$ cat src/rtl/tx_frame_sequencer.sv
// tx_frame_sequencer
// Frame-level controller ahead of the Pack -> Spread -> QPSK transmit chain.
// Each start request sends one frame to Pack as a serial bit stream:
// preamble (MSB first), then PAYLOAD_LEN bits pulled from the upstream
// source, then GUARD_CYCLES idle clocks so the downstream pipeline drains.
//
// Ports
//   i_clk, i_reset          clock, asynchronous active-low reset
//   i_start                 frame request (pulse or level)
//   i_abort                 drop the current frame, return to IDLE
//   i_bit, i_bit_valid      upstream payload bit source
//   o_bit_ready             upstream accept (combinational)
//   i_ready                 downstream (Spread) ready
//   o_data, o_valid         registered serial output to Pack
//   o_busy                  any state but IDLE
//   o_frame_done            one-clock pulse in the last guard cycle
//   o_bit_cnt               payload bits transferred in the current frame
module tx_frame_sequencer #(
  parameter int          PREAMBLE_LEN = 32,
  parameter logic [31:0] PREAMBLE     = 32'hF0F0_CC33,
  parameter int          PAYLOAD_LEN  = 256,
  parameter int          GUARD_CYCLES = 48,
  parameter int          CNT_W        = 16
) (
  input  logic             i_clk,
  input  logic             i_reset,
  input  logic             i_start,
  input  logic             i_abort,
  input  logic             i_bit,
  input  logic             i_bit_valid,
  output logic             o_bit_ready,
  input  logic             i_ready,
  output logic             o_data,
  output logic             o_valid,
  output logic             o_busy,
  output logic             o_frame_done,
  output logic [CNT_W-1:0] o_bit_cnt
);

  localparam int PI_W = (PREAMBLE_LEN > 1) ? $clog2(PREAMBLE_LEN) : 1;
  localparam logic [PI_W-1:0]  PRE_TOP  = PI_W'(PREAMBLE_LEN - 1);
  localparam logic [CNT_W-1:0] PAY_N    = CNT_W'(PAYLOAD_LEN);
  localparam logic [CNT_W-1:0] PAY_LAST = CNT_W'(PAYLOAD_LEN - 1);
  localparam logic [CNT_W-1:0] GRD_LAST = CNT_W'(GUARD_CYCLES - 1);
  localparam logic             GRD_ONE  = (GUARD_CYCLES == 1);

  typedef enum logic [1:0] {S_IDLE, S_PRE, S_PAY, S_GRD} state_e;

  state_e           state_q;
  logic [PI_W-1:0]  pre_idx_q;   // preamble bit currently held in data_q
  logic [CNT_W-1:0] loaded_q;    // payload bits taken from upstream
  logic [CNT_W-1:0] bit_cnt_q;   // payload bits handed downstream
  logic [CNT_W-1:0] guard_q;
  logic             pend_q;
  logic             data_q;
  logic             valid_q;
  logic             done_q;

  logic xfer, pre_last, accept, go;

  assign xfer     = valid_q && i_ready;
  assign pre_last = (state_q == S_PRE) && (pre_idx_q == '0);

  // The last preamble transfer also opens the upstream port so the first
  // payload bit lands in the output register with no bubble.
  assign o_bit_ready = ((state_q == S_PAY) && (loaded_q < PAY_N) && (!valid_q || i_ready))
                    || (pre_last && xfer);
  assign accept      = o_bit_ready && i_bit_valid;

  // Frame launch: from IDLE, or straight out of the final guard cycle.
  assign go = (i_start || pend_q) &&
              ((state_q == S_IDLE) || ((state_q == S_GRD) && (guard_q == GRD_LAST)));

  always_ff @(posedge i_clk or negedge i_reset) begin
    if (!i_reset) begin
      state_q   <= S_IDLE;
      pre_idx_q <= '0;
      loaded_q  <= '0;
      bit_cnt_q <= '0;
      guard_q   <= '0;
      pend_q    <= 1'b0;
      data_q    <= 1'b0;
      valid_q   <= 1'b0;
      done_q    <= 1'b0;
    end else begin
      done_q <= 1'b0;
      if (state_q != S_IDLE && i_start) pend_q <= 1'b1;

      if (i_abort) begin
        // Abort beats everything, including a start in the same clock.
        state_q <= S_IDLE;
        valid_q <= 1'b0;
        pend_q  <= 1'b0;
      end else if (go) begin
        state_q   <= S_PRE;
        pre_idx_q <= PRE_TOP;
        data_q    <= PREAMBLE[PRE_TOP];
        valid_q   <= 1'b1;
        loaded_q  <= '0;
        bit_cnt_q <= '0;
        pend_q    <= 1'b0;
      end else begin
        case (state_q)
          S_PRE: if (xfer) begin
            if (pre_last) begin
              state_q <= S_PAY;
              if (accept) begin
                data_q   <= i_bit;
                loaded_q <= CNT_W'(1);
              end else begin
                valid_q <= 1'b0;
              end
            end else begin
              pre_idx_q <= pre_idx_q - 1'b1;
              data_q    <= PREAMBLE[pre_idx_q - 1'b1];
            end
          end
          S_PAY: begin
            if (accept) begin
              data_q   <= i_bit;
              valid_q  <= 1'b1;
              loaded_q <= loaded_q + 1'b1;
            end else if (xfer) begin
              valid_q <= 1'b0;
            end
            if (xfer) begin
              bit_cnt_q <= bit_cnt_q + 1'b1;
              if (bit_cnt_q == PAY_LAST) begin
                state_q <= S_GRD;
                valid_q <= 1'b0;
                guard_q <= '0;
                done_q  <= GRD_ONE;
              end
            end
          end
          S_GRD: begin
            if (guard_q == GRD_LAST) begin
              state_q <= S_IDLE;
            end else begin
              guard_q <= guard_q + 1'b1;
              // done is registered, so raise it entering the final guard cycle
              done_q  <= ((guard_q + 1'b1) == GRD_LAST);
            end
          end
          default: ;
        endcase
      end
    end
  end

  assign o_data       = data_q;
  assign o_valid      = valid_q;
  assign o_busy       = (state_q != S_IDLE);
  assign o_frame_done = done_q;
  assign o_bit_cnt    = bit_cnt_q;

endmodule

$ cat config.mk
export PLATFORM = asap7
export DESIGN_NAME = tx_frame_sequencer
export DESIGN_NICKNAME = d
export VERILOG_FILES = /design/src/rtl/tx_frame_sequencer.sv
export SDC_FILE = /design/constraint.sdc
export NUM_CORES = 1
export LEC_CHECK = 0
export BUFFER_PORTS_ARGS = -buffer_cell BUFx2_ASAP7_75t_R
export CAP_MARGIN = 10
export CORE_ASPECT_RATIO = 2
export CORE_UTILIZATION = 45
export CORNER = WC
export CTS_BUF_LIST = BUFx2_ASAP7_75t_R
export CTS_CLUSTER_SIZE = 30
export DETAILED_ROUTE_END_ITERATION = 8
export PLACE_DENSITY = 0.67
export REMOVE_ABC_BUFFERS = 1
export SYNTH_ARGS = -nofsm -noshare
export SYNTH_HDL_FRONTEND = slang
export SYNTH_SLANG_ARGS = --single-unit
$ cat constraint.sdc
# times in ps, capacitances in fF
create_clock -name i_clk -period 500 [get_ports i_clk]
set_clock_uncertainty 10 [all_clocks]
set_input_delay 25 -clock i_clk [delete_from_list [all_inputs] [get_ports i_clk]]
set_output_delay 25 -clock i_clk [all_outputs]
set_load 0.5 [all_outputs]
==> results of run 1 <==
==> tightest hold or removal path: stages <==
cell,delay (ps)
BUFx2,19
BUFx2,23
BUFx2,23
BUFx3,24
BUFx8,51
==> Yosys cell counts, types with 10 or more instances <==
library cell	n	share of area
INVx1	50	0.040
OA211x2	10	0.021
AOI21x1	13	0.028
AO21x1	36	0.057
BUFx2	19	0.025
NOR2x1	14	0.022
OAI21x1	16	0.034
DFFASRHQNx1	59	0.41
NAND2x1	16	0.026
OR2x2	13	0.021
OR3x1	21	0.033
AND2x2	12	0.019
AND3x1	21	0.033
OA21x2	27	0.050
==> metal layers <==
metal | vias up | global-route usage
M1 | 1678 | -
M2 | 2380 | 0.144
M3 | 193 | 0.224
M4 | 22 | 0.0177
M5 | 0 | 0.0237
M6 | 0 | 0
M7 | - | 0
==> placed cells by master (no fill, tap or decap), types with 8 or more instances in the layout <==
| master | instances |
|---|---|
| OR3x1 | 21 |
| AO32x1 | 8 |
| OA21x2 | 27 |
| TIEHIx1 | 59 |
| AND3x1 | 20 |
| BUFx2 | 103 |
| DFFASRHQNx1 | 59 |
| OA211x2 | 10 |
| AOI21x1 | 13 |
| AND2x2 | 12 |
| OAI21x1 | 16 |
| NAND2x1 | 16 |
| NOR2x1 | 14 |
| AO21x1 | 36 |
| OR2x2 | 13 |
| BUFx3 | 17 |
| INVx1 | 50 |
==> per-stage QoR <==
step	util	setup TNS, ps
4_1_cts	0.567	-442
3_5_place_dp	0.544	-672
2_1_floorplan	-	-1988
6_report	0.577	-410
5_1_grt	0.577	-793
3_3_place_gp	0.544	-522
==> sequential cells by signal, summed over array words and instances (netlist names) <==
register and cells:
o_data 1, o_bit_cnt 16, guard_q 16, o_frame_done 1, pre_idx_q 5, loaded_q 16, state_q 2, pend_q 1
o_valid 1
==> logic make-up (layout without fill, tap and decap cells) <==
group                     after synthesis  in the layout  synth area share
AOI/OAI and AO/OA                     127            127             0.262
buffers and inverters                  76            183            0.0832
other                                   1             59          0.000797
and+or+nand+nor                       132            132             0.228
DFF                                    59             59             0.408
xor gates and xnor gates                6              6            0.0175
==> area by class of cell <==
| cell class | instances | area [um2] | area share |
|---|---|---|---|
| well taps | 114 | 3.32 | 0.0481 |
| multi-input cells | 265 | 28.2 | 0.408 |
| clock buffers | 9 | 0.656 | 0.00950 |
| clock inverters | 7 | 0.525 | 0.00760 |
| flip-flops and latches | 59 | 22.4 | 0.324 |
| tie cells | 59 | 2.58 | 0.0374 |
| repair buffers | 117 | 9.24 | 0.134 |
| inverters | 50 | 2.19 | 0.0317 |
==> power breakdown <==
group / total [W] / switching, W / internal (W) / leakage (nW)
sequential: 0.000118 / 0.0000145 / 0.000103 / 119
combinational: 0.000206 / 0.000104 / 0.000101 / 641
clock: 0.0000617 / 0.0000429 / 0.0000187 / 16.3
==> worst max-delay path by stage <==
stage                    start  slack [ps]            end  cells past startpoint
finish              guard_q[3]         -26   o_bit_cnt[0]                      7
global route        guard_q[0]         -35  o_bit_cnt[13]                      7
CTS                 guard_q[0]         -26   o_bit_cnt[0]                      7
detailed placement  guard_q[3]         -35  o_bit_cnt[13]                      7
global placement    guard_q[3]         -30  o_bit_cnt[13]                      7
floorplan           guard_q[0]         -95   o_bit_cnt[7]                      6
==> timing repair <==
item,4_1_cts,5_1_grt
pin swaps,31,13
setup buffers,10,10
endpoints found under the setup margin,40,43
cloned,0,0
hold endpoints to repair,55,0
hold buffers,9,0
==> results.cfg, run 1 <==
[detailed_routing]
m4_length_um = 71
via_per_inst = 6.28
wl_mm = 1.19
wl_per_cell_um = 1.75
routed.top_layer = M5
drtAntennaViolNets = 0
route.detailed.drc = 0
dr_wl_m3_um = 740
drtPass1Iterations = 6
m2Wirelength_um = 358
drt_iter0_drc = 103
num_vias = 4273

[die]
start_util = 0.458
row_count = 57
dieArea_um2 = 173
die_w_um = 9.81
coreArea_um2 = 120
die_h_um = 17.6
ios = 28

[timing]
max_slew_margin = 0.551
hold_slack_ps = 6.51
period_share = 1.05
drv_slew = 0
rsz0062_at_grt = yes
fin_crit_ps = 526
layout_setup_ws_ps = -25.5
max_freq_mhz = 1900
worst_slew_pin_slew_ps = 144
setup_viol = 30
hold_viol = 0

[grt]
grt_pass1_wl_mm = 1.91
grt_max_degree = 53
grt_remaining_overflow = 0
grt_pass1_vias = 4134
grtUsageTotal = 0.0861

[yosys]
synth-seq-cells = 59
yosysUniqueCellTypes = 42
synth.avg_cell_area_um2 = 0.137
async_flop_share = 1.00
synthCells = 401
yosys_warnings = 1
synthFlopType = DFFASRHQNx1
syn_area_um2 = 54.9
ys_seq_area_frac = 0.408

[critical_path]
cp_max_fo = 4
rrSetupSlack_ps = -26
end_kind = register
cp_common_cell = OR4x2
worstRegToRegCells = 7
critPathLaunchType = register
crit_type = register to register
cp.required_ps = 558
crit_slowest_cell = DFFASRHQNx1
r2r-start = guard_q[3]
critical-path-top-delay-family = simple AND/OR/NAND/NOR gates
crit_path_max_incr_delay_ps = 103
critPathBufInv = 1
critical_path.cell_chain = OR4x2 > OR5x1 > OR4x2 > AO21x1 > BUFx3 > XNOR2x2 > AND2x2
arrival_ps = 584
r2r_end = o_bit_cnt[0]

[run_status]
outcome = complete, but fails checks
violations = negative setup slack

[layout]
nNetsFinal = 568
fin_cells = 680
num_antenna_cells = 0
fill_cells = 692
drive_above_1_share = 0.383
area_delta_synth_final_pct = 25.9
design_area_um2 = 69.1

[clocking]
cts_buffers = 9
htreeDepth = 3
cts_max_path_buffers = 2
path_clk_slew_ps = 49
cts_tree = built
root_buffer = BUFx2
clock_sinks = 59
clk_latency_ps = 97

[job]
max_cap_violations = 0

[place]
placed_cells = 635
numPortBuffers = 27
place_congestion = 0.577
dp_hpwl_um = 906
dp_worst_setup_slack_ps = -34.6
placed_area_um2 = 65.1

[worst_hold_path]
min_path_type = input port to async pin

[pwr]
power_w = 0.000385
powerDensity_mw_per_mm2 = 5580
p_leak_nw = 777
vdd_drop_max_mv = 1.54
(Power assumes the default switching activity.)
==> inputs of run 2 (changes only) <==
CELL_PAD_IN_SITES_DETAIL_PLACEMENT = 1   (was unset)
CELL_PAD_IN_SITES_GLOBAL_PLACEMENT = 1   (was unset)
PLACE_DENSITY = unset   (was 0.67)
PLACE_DENSITY_LB_ADDON = 0.1   (was unset)
==> run 2 against run 1 <==
- the run still ends with negative setup slack unresolved
- count of clock-buffer cells in the layout grew 1
- worst hold slack better by 3.5 ps
- flip-flop and latch count is the same
- cell count shrank 1.3%
- register-to-register slack is essentially flat
- maximum frequency shrank 0.14%
- power is 2.9% lower
- final area fell by 0.99%
- non-clock buffer count shrank 8
- via count rose by 1.1%
- highest routed layer unchanged
- worst setup slack worse by 0.75 ps
==> results.cfg, run 2 (synthesis results as in run 1) <==
[run_status]
outcome = complete, but fails checks
violations = negative setup slack

[layout]
num_antenna_cells = 0
layout_commonest_cell = BUFx2
fill_cells = 928
drive_above_1_share = 0.377
nNetsFinal = 560
area_delta_synth_final_pct = 24.6
final_cell_mix = 98 x BUFx2, 59 x DFFASRHQNx1, 59 x TIEHIx1, 49 x INVx1, 35 x AO21x1

[timing]
max_freq_mhz = 1900
setup_viol = 26
fin_crit_ps = 526
layout_setup_ws_ps = -26.3
drv_slew = 0
hold_viol = 0
worst_slew_pin_slew_ps = 107
rsz0062_at_grt = yes
max_slew_margin = 0.667
period_share = 1.05

[die]
die_w_um = 9.81
dieArea_um2 = 173
coreArea_um2 = 120
row_count = 57
start_util = 0.458
die_h_um = 17.6
ios = 28

[pwr]
intPower_w = 0.000217
pwr-share-clk = 0.152
share_seq_of_total_power = 0.314
p_sw_w = 0.000156
powerDensity_mw_per_mm2 = 5470
switching_share = 0.417
vdd_drop_max_mv = 1.20
power_w = 0.000374
comb_power_share = 0.534
p_leak_nw = 773

[detailed_routing]
num_vias = 4319
drt_iter0_drc = 62
drtPass1Iterations = 3
wl_per_cell_um = 1.92
route.detailed.drc = 0
via_per_inst = 6.44
drtAntennaViolNets = 0
wl_mm = 1.29

[clocking]
htreeDepth = 3
root_buffer = BUFx2
clk_latency_ps = 94
clock_sinks = 59
path_clk_slew_ps = 48
cts_tree = built
cts_buffers = 9
cts_max_path_buffers = 2

[grt]
grt_pass1_wl_mm = 2.05
grt_pass1_vias = 4233
grtUsageTotal = 0.0936
grt_remaining_overflow = 0
grt_max_degree = 47

[worst_hold_path]
min_path_type = input port to async pin

[place]
dp_worst_setup_slack_ps = -32.2
numPortBuffers = 27
dp_hpwl_um = 997
place_congestion = 0.535

[critical_path]
cp_max_fo = 4
end_kind = register
critPathLaunchType = register
cp.required_ps = 557
arrival_ps = 583
crit_type = register to register

[job]
max_cap_violations = 0
[run 2: area by class of cell]
| type | count | area [um2] | share of cell area |
|---|---|---|---|
| clock buffer | 10 | 0.729 | 0.0107 |
| clock inverter | 5 | 0.292 | 0.00427 |
| inverter | 50 | 2.20 | 0.0322 |
| multi-input combinational | 265 | 28.1 | 0.411 |
| sequential | 59 | 22.4 | 0.327 |
| tap | 114 | 3.32 | 0.0486 |
| tie | 59 | 2.58 | 0.0377 |
| timing repair buffer | 109 | 8.81 | 0.129 |
[run 2: power groups by stage]
| stage | Sequential [W] | Clock (W) | Combinational, W |
|---|---|---|---|
| after global routing | 0.000119 | 0.0000613 | 0.000209 |
| final | 0.000118 | 0.0000567 | 0.000200 |
| after CTS | 0.000118 | 0.0000577 | 0.000195 |
| after global placement | 0.000120 | 0 | 0.000189 |
| after floorplan | 0.000134 | 0 | 0.000122 |
| after detailed placement | 0.000121 | 0 | 0.000192 |
[run 2: path summary, 6_finish.rpt]
kind | cells past startpoint | endpoint | slack (ps) | startpoint
worst max-delay path | 7 | o_bit_cnt[13] | -26 | guard_q[0]
worst min-delay path | 5 | state_q[0] | 10 | i_reset
worst max register to register | 7 | o_bit_cnt[13] | -26 | guard_q[0]
worst min register to register | 1 | o_data | 74 | o_data
max in group asynchronous | 5 | guard_q[3] | 407 | i_reset
min in group i_clk | 5 | pend_q | 14 | i_start
[run 2: worst max-delay path, stage by stage, from the launching register on]
cell and delay, ps:
DFFASRHQNx1 101, OR4x2 76, OR5x1 73, OR4x2 80, BUFx6f 35, AO21x1 37, OR4x1 67, AOI21x1 20
[run 2: metrics by stage]
step	instance area [um2]	util	setup TNS (ps)	hold slack [ps]	cells
2_1_floorplan	55.0	-	-1988	-13.2	433
3_3_place_gp	65.5	0.547	-337	64.7	639
3_5_place_dp	65.5	0.547	-454	65.3	639
4_1_cts	67.6	0.565	-375	7.01	664
5_1_grt	68.4	0.571	-800	4.29	671
6_report	68.4	0.571	-424	9.99	671
[run 2: layer usage]
metal  wire length, um  global-route usage  vias up
M7                   0                   0        -
M6                   0                   0        0
M5                  21              0.0227        0
M4                  49              0.0161       21
M3                 798               0.244      140
M2                 419               0.162     2497
M1                   -                   -     1661
[run 2: what timing repair did]
action / in CTS / in global routing
hold buffers: 7 / 0
setup buffers: 3 / 7
setup endpoints to repair: 32 / 37
pin swaps: 18 / 4
hold endpoints to repair: 50 / 0
==> inputs of run 3 (changes only) <==
CORE_UTILIZATION = 46   (was 45)
==> run 3 against run 2 <==
- the flow still finishes with violations (negative setup slack)
- clock power up 2%
- global-route usage fell by 0.073 points
- sequential share of layout area grew 0.27 points
- highest routed layer unchanged
- final area down 0.83%
==> results.cfg, run 3 (synthesis results as in run 1) <==
[critical_path]
cp_common_cell = OR4x2
cp.required_ps = 552
setup.worst_path.start = guard_q[0]
critPathBufInv = 1
critical_path.cell_chain = OR4x2 > OR5x1 > OR4x2 > BUFx6f > AO21x1 > OR4x1 > AOI21x1
crit_path_max_incr_delay_ps = 103
crit_type = register to register
critPathLaunchType = register
end_kind = register
crit_slowest_cell = DFFASRHQNx1
arrival_ps = 578
cp_max_fo = 4
r2r-start = guard_q[0]
critical-path-top-delay-family = simple AND/OR/NAND/NOR gates

[grt]
grt_pass1_vias = 4311
grt_max_degree = 42
grt_pass1_wl_mm = 2.03
grt_remaining_overflow = 0
grtUsageTotal = 0.0929

[layout]
fin_cells = 662
layout_commonest_cell = BUFx2
area_delta_synth_final_pct = 23.6
final_cell_mix = 91 x BUFx2, 59 x DFFASRHQNx1, 59 x TIEHIx1, 50 x INVx1, 34 x AO21x1
drive_above_1_share = 0.369
num_antenna_cells = 0
nNetsFinal = 553

[timing]
hold_slack_ps = 9.30
max_slew_margin = 0.641
worst_slew_pin_slew_ps = 115
fin_crit_ps = 526
max_freq_mhz = 1900
hold_viol = 0
rsz0062_at_grt = yes
setup_viol = 25
drv_slew = 0
layout_setup_ws_ps = -25.8
period_share = 1.05

[die]
row_count = 56
dieArea_um2 = 170
start_util = 0.473
ios = 28
coreArea_um2 = 116
die_w_um = 9.72
die_h_um = 17.4

[place]
dp_hpwl_mm = 1.00
place_congestion = 0.551
placed_cells = 636
numPortBuffers = 27
dp_worst_setup_slack_ps = -30.7

[clocking]
cts_buffers = 9
cts_tree = built
clk_latency_ps = 96
htreeDepth = 3
cts_max_path_buffers = 2
root_buffer = BUFx2
path_clk_slew_ps = 48
clock_sinks = 59

[pwr]
intPower_w = 0.000215
switching_share = 0.424
pwr-share-clk = 0.155
p_leak_nw = 763
share_seq_of_total_power = 0.315
p_sw_w = 0.000159
power_w = 0.000375
comb_power_share = 0.530
vdd_drop_max_mv = 1.46
powerDensity_mw_per_mm2 = 5530

[detailed_routing]
num_vias = 4293
drtPass1Iterations = 3
route.detailed.drc = 0
dr_wl_m3_um = 803
m4_length_um = 57
drt_iter0_drc = 71
m2Wirelength_um = 394
wl_per_cell_um = 1.94
wl_mm = 1.29
drtAntennaViolNets = 0
via_per_inst = 6.48

[run_status]
outcome = complete, but fails checks
violations = negative setup slack

[job]
max_cap_violations = 0

[worst_hold_path]
min_path_type = input port to async pin
## run 3: cell type report
class,count,area (um2)
clock buffer,9,0.656
clock inverter,6,0.408
fill,866,48.1
inverter,50,2.19
multi-input combinational,265,28.1
sequential,59,22.4
tap,112,3.27
tie,59,2.58
timing repair buffer,102,8.25
## run 3: through the flow
stage                     instance area, um2  utilization  TNS, ps
final                                   67.8        0.585     -391
after global routing                    67.8        0.585     -641
after CTS                               67.5        0.582     -381
after detailed placement                65.4        0.565     -507
after global placement                  65.4        0.565     -360
after floorplan                         55.0            -    -1988
## run 3: repair_timing
action,in CTS,in global routing
setup buffers,3,1
hold endpoints to repair,45,0
hold buffers,7,0
pin swaps,19,14
endpoints found under the setup margin,37,42
## run 3: path summary, 6_finish.rpt
path	depth (start not counted)	slack (ps)	to
setup / recovery	7	-26	o_bit_cnt[13]
hold / removal	5	9	pre_idx_q[1]
setup reg to reg	7	-26	o_bit_cnt[13]
hold reg to reg	1	73	loaded_q[10]
max in group asynchronous	5	413	loaded_q[0]
min in group i_clk	5	14	pend_q
## run 3: worst min-delay path: stages
cell    delay (ps)
BUFx2           19
BUFx2           23
BUFx2           24
BUFx3           26
BUFx6f          49
## run 3: power groups by stage
stage | clock (W) | sequential, W | combinational (W)
floorplan | 0 | 0.000134 | 0.000122
global placement | 0 | 0.000120 | 0.000188
detailed placement | 0 | 0.000121 | 0.000192
CTS | 0.0000585 | 0.000118 | 0.000196
global route | 0.0000620 | 0.000119 | 0.000207
finish | 0.0000579 | 0.000118 | 0.000199
## run 3: routing by layer
layer / GRT usage / share of wire
M3: 0.243 / 0.62
M6: 0 / 0
M5: 0.0268 / 0.025
M2: 0.155 / 0.31
M4: 0.0155 / 0.044
M7: 0 / 0
